<file path="src/rtl/cpu_ctrl_pkg.sv">
// Shared definitions for the CPU run/halt/step sequencer.
package cpu_ctrl_pkg;

  typedef enum logic [1:0] {
    ST_HALT  = 2'd0,
    ST_RUN   = 2'd1,
    ST_STEP  = 2'd2,
    ST_BREAK = 2'd3
  } run_state_e;

  localparam int unsigned DB_MAX_DEFAULT = 1_000_000;

  function automatic logic is_stopped(run_state_e s);
    return (s == ST_HALT) || (s == ST_BREAK);
  endfunction

endpackage

</file>
<file path="src/rtl/btn_debounce.sv">
// Button debouncer: 2-FF synchroniser, stability counter and press pulse on accepted 0->1.
module btn_debounce
  import cpu_ctrl_pkg::*;
#(
  parameter int unsigned DB_MAX   = DB_MAX_DEFAULT,
  parameter int unsigned DB_CNT_W = 20
) (
  input  logic clk,
  input  logic reset,
  input  logic button,
  output logic press
);

  logic                sync_q1;
  logic                sync_q2;
  logic                level_q;
  logic [DB_CNT_W-1:0] cnt_q;
  logic                at_limit;

  assign at_limit = (cnt_q == DB_CNT_W'(DB_MAX - 1));

  // Fires in the cycle the accepted level is about to rise, so the consumer
  // acts on the same edge that accepts the new level.
  assign press = at_limit & sync_q2 & ~level_q;

  always_ff @(posedge clk) begin
    if (reset) begin
      sync_q1 <= 1'b0;
      sync_q2 <= 1'b0;
      level_q <= 1'b0;
      cnt_q   <= '0;
    end else begin
      sync_q1 <= button;
      sync_q2 <= sync_q1;
      if (sync_q2 == level_q) begin
        cnt_q <= '0;
      end else if (at_limit) begin
        level_q <= sync_q2;
        cnt_q   <= '0;
      end else begin
        cnt_q <= cnt_q + 1'b1;
      end
    end
  end

endmodule

</file>
<file path="src/rtl/cpu_run_ctrl.sv">
// Run/halt/single-step sequencer: drives the core's global advance enable, handles
// halt requests and PC breakpoints, and counts retired instructions.
module cpu_run_ctrl
  import cpu_ctrl_pkg::*;
#(
  parameter int unsigned DB_MAX   = DB_MAX_DEFAULT,
  parameter int unsigned DB_CNT_W = 20,
  parameter bit          BP_EN    = 1'b1
) (
  input  logic        clk,
  input  logic        reset,
  input  logic        button_run,
  input  logic        button_step,
  input  logic        halt_req,
  input  logic [31:0] pc,
  input  logic        bp_valid,
  input  logic [31:0] bp_addr,
  output logic        cpu_en,
  output logic [1:0]  state,
  output logic        halted,
  output logic        step_done,
  output logic [31:0] retired_cnt
);

  run_state_e  state_q;
  logic        resume_q;
  logic        step_done_q;
  logic        halted_q;
  logic [31:0] retired_q;

  logic run_p;
  logic step_p;
  logic bp_hit;
  logic stop_run;

  btn_debounce #(
    .DB_MAX   (DB_MAX),
    .DB_CNT_W (DB_CNT_W)
  ) u_db_run (
    .clk    (clk),
    .reset  (reset),
    .button (button_run),
    .press  (run_p)
  );

  btn_debounce #(
    .DB_MAX   (DB_MAX),
    .DB_CNT_W (DB_CNT_W)
  ) u_db_step (
    .clk    (clk),
    .reset  (reset),
    .button (button_step),
    .press  (step_p)
  );

  assign bp_hit   = BP_EN & bp_valid & (pc == bp_addr);
  // resume lets the instruction sitting on the breakpoint commit once
  assign stop_run = halt_req | (bp_hit & ~resume_q);

  always_comb begin
    cpu_en = 1'b0;
    case (state_q)
      ST_RUN:  cpu_en = ~stop_run;
      ST_STEP: cpu_en = 1'b1;
      default: cpu_en = 1'b0;
    endcase
    // Nothing may commit in a reset cycle
    if (reset) begin
      cpu_en = 1'b0;
    end
  end

  always_ff @(posedge clk) begin
    if (reset) begin
      state_q     <= ST_HALT;
      resume_q    <= 1'b0;
      step_done_q <= 1'b0;
      halted_q    <= 1'b1;
      retired_q   <= '0;
    end else begin
      step_done_q <= (state_q == ST_STEP);
      if (cpu_en) begin
        retired_q <= retired_q + 32'd1;
      end
      case (state_q)
        ST_HALT: begin
          if (run_p) begin
            state_q  <= ST_RUN;
            halted_q <= is_stopped(ST_RUN);
          end else if (step_p) begin
            state_q  <= ST_STEP;
            halted_q <= is_stopped(ST_STEP);
          end
        end
        ST_RUN: begin
          resume_q <= 1'b0;
          if (run_p) begin
            state_q  <= ST_HALT;
            halted_q <= is_stopped(ST_HALT);
          end else if (stop_run) begin
            state_q  <= ST_BREAK;
            halted_q <= is_stopped(ST_BREAK);
          end
        end
        ST_STEP: begin
          state_q  <= ST_HALT;
          halted_q <= is_stopped(ST_HALT);
        end
        ST_BREAK: begin
          if (run_p) begin
            state_q  <= ST_RUN;
            resume_q <= 1'b1;
            halted_q <= is_stopped(ST_RUN);
          end else if (step_p) begin
            state_q  <= ST_STEP;
            halted_q <= is_stopped(ST_STEP);
          end
        end
        default: begin
          state_q  <= ST_HALT;
          halted_q <= 1'b1;
        end
      endcase
    end
  end

  assign state       = state_q;
  assign halted      = halted_q;
  assign step_done   = step_done_q;
  assign retired_cnt = retired_q;

endmodule

</file>
<file path="config.mk">
export PLATFORM = ihp-sg13g2
export DESIGN_NAME = cpu_run_ctrl
export DESIGN_NICKNAME = d
export VERILOG_FILES = /design/src/rtl/cpu_ctrl_pkg.sv /design/src/rtl/btn_debounce.sv /design/src/rtl/cpu_run_ctrl.sv
export SDC_FILE = /design/constraint.sdc
export NUM_CORES = 1
export LEC_CHECK = 0
export BUFFER_PORTS_ARGS = -buffer_cell sg13g2_buf_2
export CORE_ASPECT_RATIO = 2
export CORE_UTILIZATION = 32
export CTS_BUF_LIST = sg13g2_buf_8
export DETAILED_ROUTE_END_ITERATION = 10
export PLACE_DENSITY = 0.56
export SLEW_MARGIN = 25
export SYNTH_ARGS = -nofsm -noshare
export SYNTH_HDL_FRONTEND = slang
export SYNTH_HIERARCHICAL = 1
export SYNTH_SLANG_ARGS = --single-unit
</file>
<file path="constraint.sdc">
create_clock -name clk -period 1.59 [get_ports clk]
set_input_delay 0.159 -clock clk [delete_from_list [all_inputs] [get_ports clk]]
set_output_delay 0.159 -clock clk [all_outputs]
set_load 0.01 [all_outputs]
</file>
==> results.toml <==
[global_routing]
track_usage = 0.05733
grt_pass1_wl_microns = 25320
grt_max_degree = 17
antenna_found_initial = 0
grt_pass1_vias = 3913
grt-ovfl-total = 0

[finish]
regArea_sq_um = 4066
area_delta_synth_final_pct = 25.23
final_cell_mix = "buf_2, dfrbpq_1, tiehi"
multiInputGateArea_sq_um = 3923
diodes = 0
fin_nets = 794
nFillCells = 1659
fin_util = 0.4067
drive_gt1_frac = 0.2068
final_common_cell = "buf_2"

[synthesis]
netlist_instances = 488
netlist_area_sq_um = 8413
yosysSeqAreaShare = 0.4833
synth_warnings = 5
syn_avg_cell_area_sq_um = 17.24
ys_ff_latch = 83
synth.distinct_cells = 34

[sta]
rsz0062_at_grt = "false"
holdWs_ps = 83.42
drv_slew = 0
finalSetupTns_ps = 0
setup_viol = 0
clock.fmax_mhz = 675.8
tightest_slew_ps = 358.9
hold_viol_final = 0
finalClockSkew_ps = 4.335
drv_fanout = 1
worst_slack_ps = 110.2
fin_crit_sh = 0.9307
min_period_ps = 1480
slew_headroom = 0.8569

[floorplanning]
die_area_sq_um = 39560
dieWidth_microns = 149.7
ios = 107
start_util = 0.3247
fp-row-count = 60
core_region_area_sq_um = 25910
fp.dieH_microns = 264.3
nWellTaps = 0

[clock_network]
numCtsBuffers = 17
clk_latency_ps = 230
clk_pin_slew_ps = 30
cts_max_path_buffers = 2
cts_root_buf = "buf_8"
cts_tree = "built"
cts_hold_buffers = 0
cts.sinks = 83
htreeDepth = 4

[critical_path]
worstPathArrival_ps = 1590
critPathLaunchType = "flip-flop"
slowest_stage = "and4_1"
cp-end-kind = "flip-flop"
critPathKind = "reg -> reg"
crit_path_start = "retired_cnt[12]"
required_ps = 1700
crit_path_max_fanout = 3
max_stage_delay_ps = 200
r2r_start = "retired_cnt[12]"
crit_chain = "and4_1 -> nand3_1 -> nor3_2 -> and4_1 -> o21ai_1 -> buf_2 -> nor3_2 -> mux2_1"

[run]
cap_viol_max_count = 0

[place]
dp.final_hpwl_microns = 13160
place.gp.congestion = 0.5830
io_buffers = 106
place_ws_ps = -112.0

[hold_path]
hp-class = "in -> reg"
min_from = "button_step"

[power]
p_per_area_nw_per_um2 = 413.8
p_leak_nw = 996.5
vdd_ir_drop_max_uv = 8488

[detailed_routing]
first_iter_violations = 150
drc = 0
routed-via-count = 3770
first_pass_iters = 4
routed_wl_microns = 16130
viasPerCell = 5.129
ant_nets = 0
wl_per_cell_microns = 21.95

[outcome]
failed_checks = "fanout limit"
outcome = "complete, but fails checks"
[worst paths after layout]
path                                          end  slack, ps  cells past startpoint
worst max-delay path              retired_cnt[31]        110                      8
worst min-delay path            u_db_step/sync_q1         80                      2
worst max register to register    retired_cnt[31]        110                      8
worst min register to register   u_db_run/sync_q2        260                      1
[Yosys cell counts]
cell type / number / area [sq um]
dfrbpq_1: 83 / 4066
nor2_1: 59 / 428.2
xnor2_1: 50 / 725.8
a21oi_1: 34 / 308.4
o21ai_1: 33 / 299.4
nand4_1: 28 / 304.8
xor2_1: 24 / 348.4
nand2_1: 22 / 159.7
nand3_1: 20 / 181.4
or3_1: 19 / 241.3
inv_1: 14 / 76.20
nor2b_1: 13 / 117.9
nand2b_1: 12 / 108.9
and3_1: 7 / 88.91
nor3_1: 7 / 63.50
or3_2: 7 / 101.6
and2_1: 6 / 54.43
buf_1: 6 / 43.55
buf_8: 6 / 141.5
or2_1: 5 / 45.36
buf_2: 4 / 36.29
nor2_2: 4 / 43.55
nor3_2: 4 / 65.32
nor4_2: 4 / 87.09
and4_1: 3 / 43.55
tiehi: 3 / 21.77
a21o_1: 2 / 25.40
buf_16: 2 / 90.72
nor4_1: 2 / 21.77
a22oi_1: 1 / 10.85
buf_4: 1 / 14.52
mux2_1: 1 / 18.14
nand3b_1: 1 / 12.70
or4_2: 1 / 16.33
[final cells by class]
type                    instances  area share
clock inverters                13    0.006716
multi-input cells             369      0.3723
repair buffers                156      0.1326
inverters                      14    0.007233
clock buffers                  17     0.03806
flip-flops and latches         83      0.3859
tie cells                      83     0.05717
[stage by stage]
step | power, mW | cell area (sq um) | cells
floorplan | 2.939 | 8994 | 568
global placement | 3.012 | 10040 | 702
detailed placement | 3.015 | 10040 | 702
CTS | 4.405 | 10510 | 732
global route | 4.497 | 10540 | 735
finish | 4.360 | 10540 | 735
[what timing repair did]
action | CTS | global route
setup buffers | 0 | 3
resized for setup | 0 | 2
setup endpoints to repair | 0 | 4
[critical path, delay by kind of cell, from the launching register on]
| kind | cells | cell delay [ps] |
|---|---|---|
| AO/OA/AOI/OAI | 1 | 100 |
| multiplexers | 1 | 180 |
| AND/OR/NAND/NOR | 5 | 780 |
| buffers and inverters | 1 | 120 |
| flip-flops | 1 | 190 |
[flip-flops by register name, indices dropped and copies added, names as in the netlist, 2 cells and up]
name,flops
retired_cnt,32
state,2
u_db_run/cnt_q,20
u_db_step/cnt_q,20
[layer usage]
metal   track usage  wire length [microns]  vias up
Metal5            0                      0        -
Metal3      0.08018                   6145       30
Metal4            0                    272        0
Metal1            -                      -     2136
Metal2       0.1566                   9716     1604
[kinds of logic (layout without fill, tap and decap cells)]
group,after synthesis,after routing,synth area share
flops,83,83,0.4833
xor+xnor,74,74,0.1277
other cells,3,83,0.002588
simple gates,224,224,0.2599
compound gates,70,70,0.07655
mux,1,1,0.002157
buf+inv,33,200,0.04788
[power breakdown]
group	switching [mW]	internal (mW)
Clock	0.567	0.803
Combinational	0.0794	0.0807
Sequential	0.00227	2.83
Power figures use the tool's default switching activity.
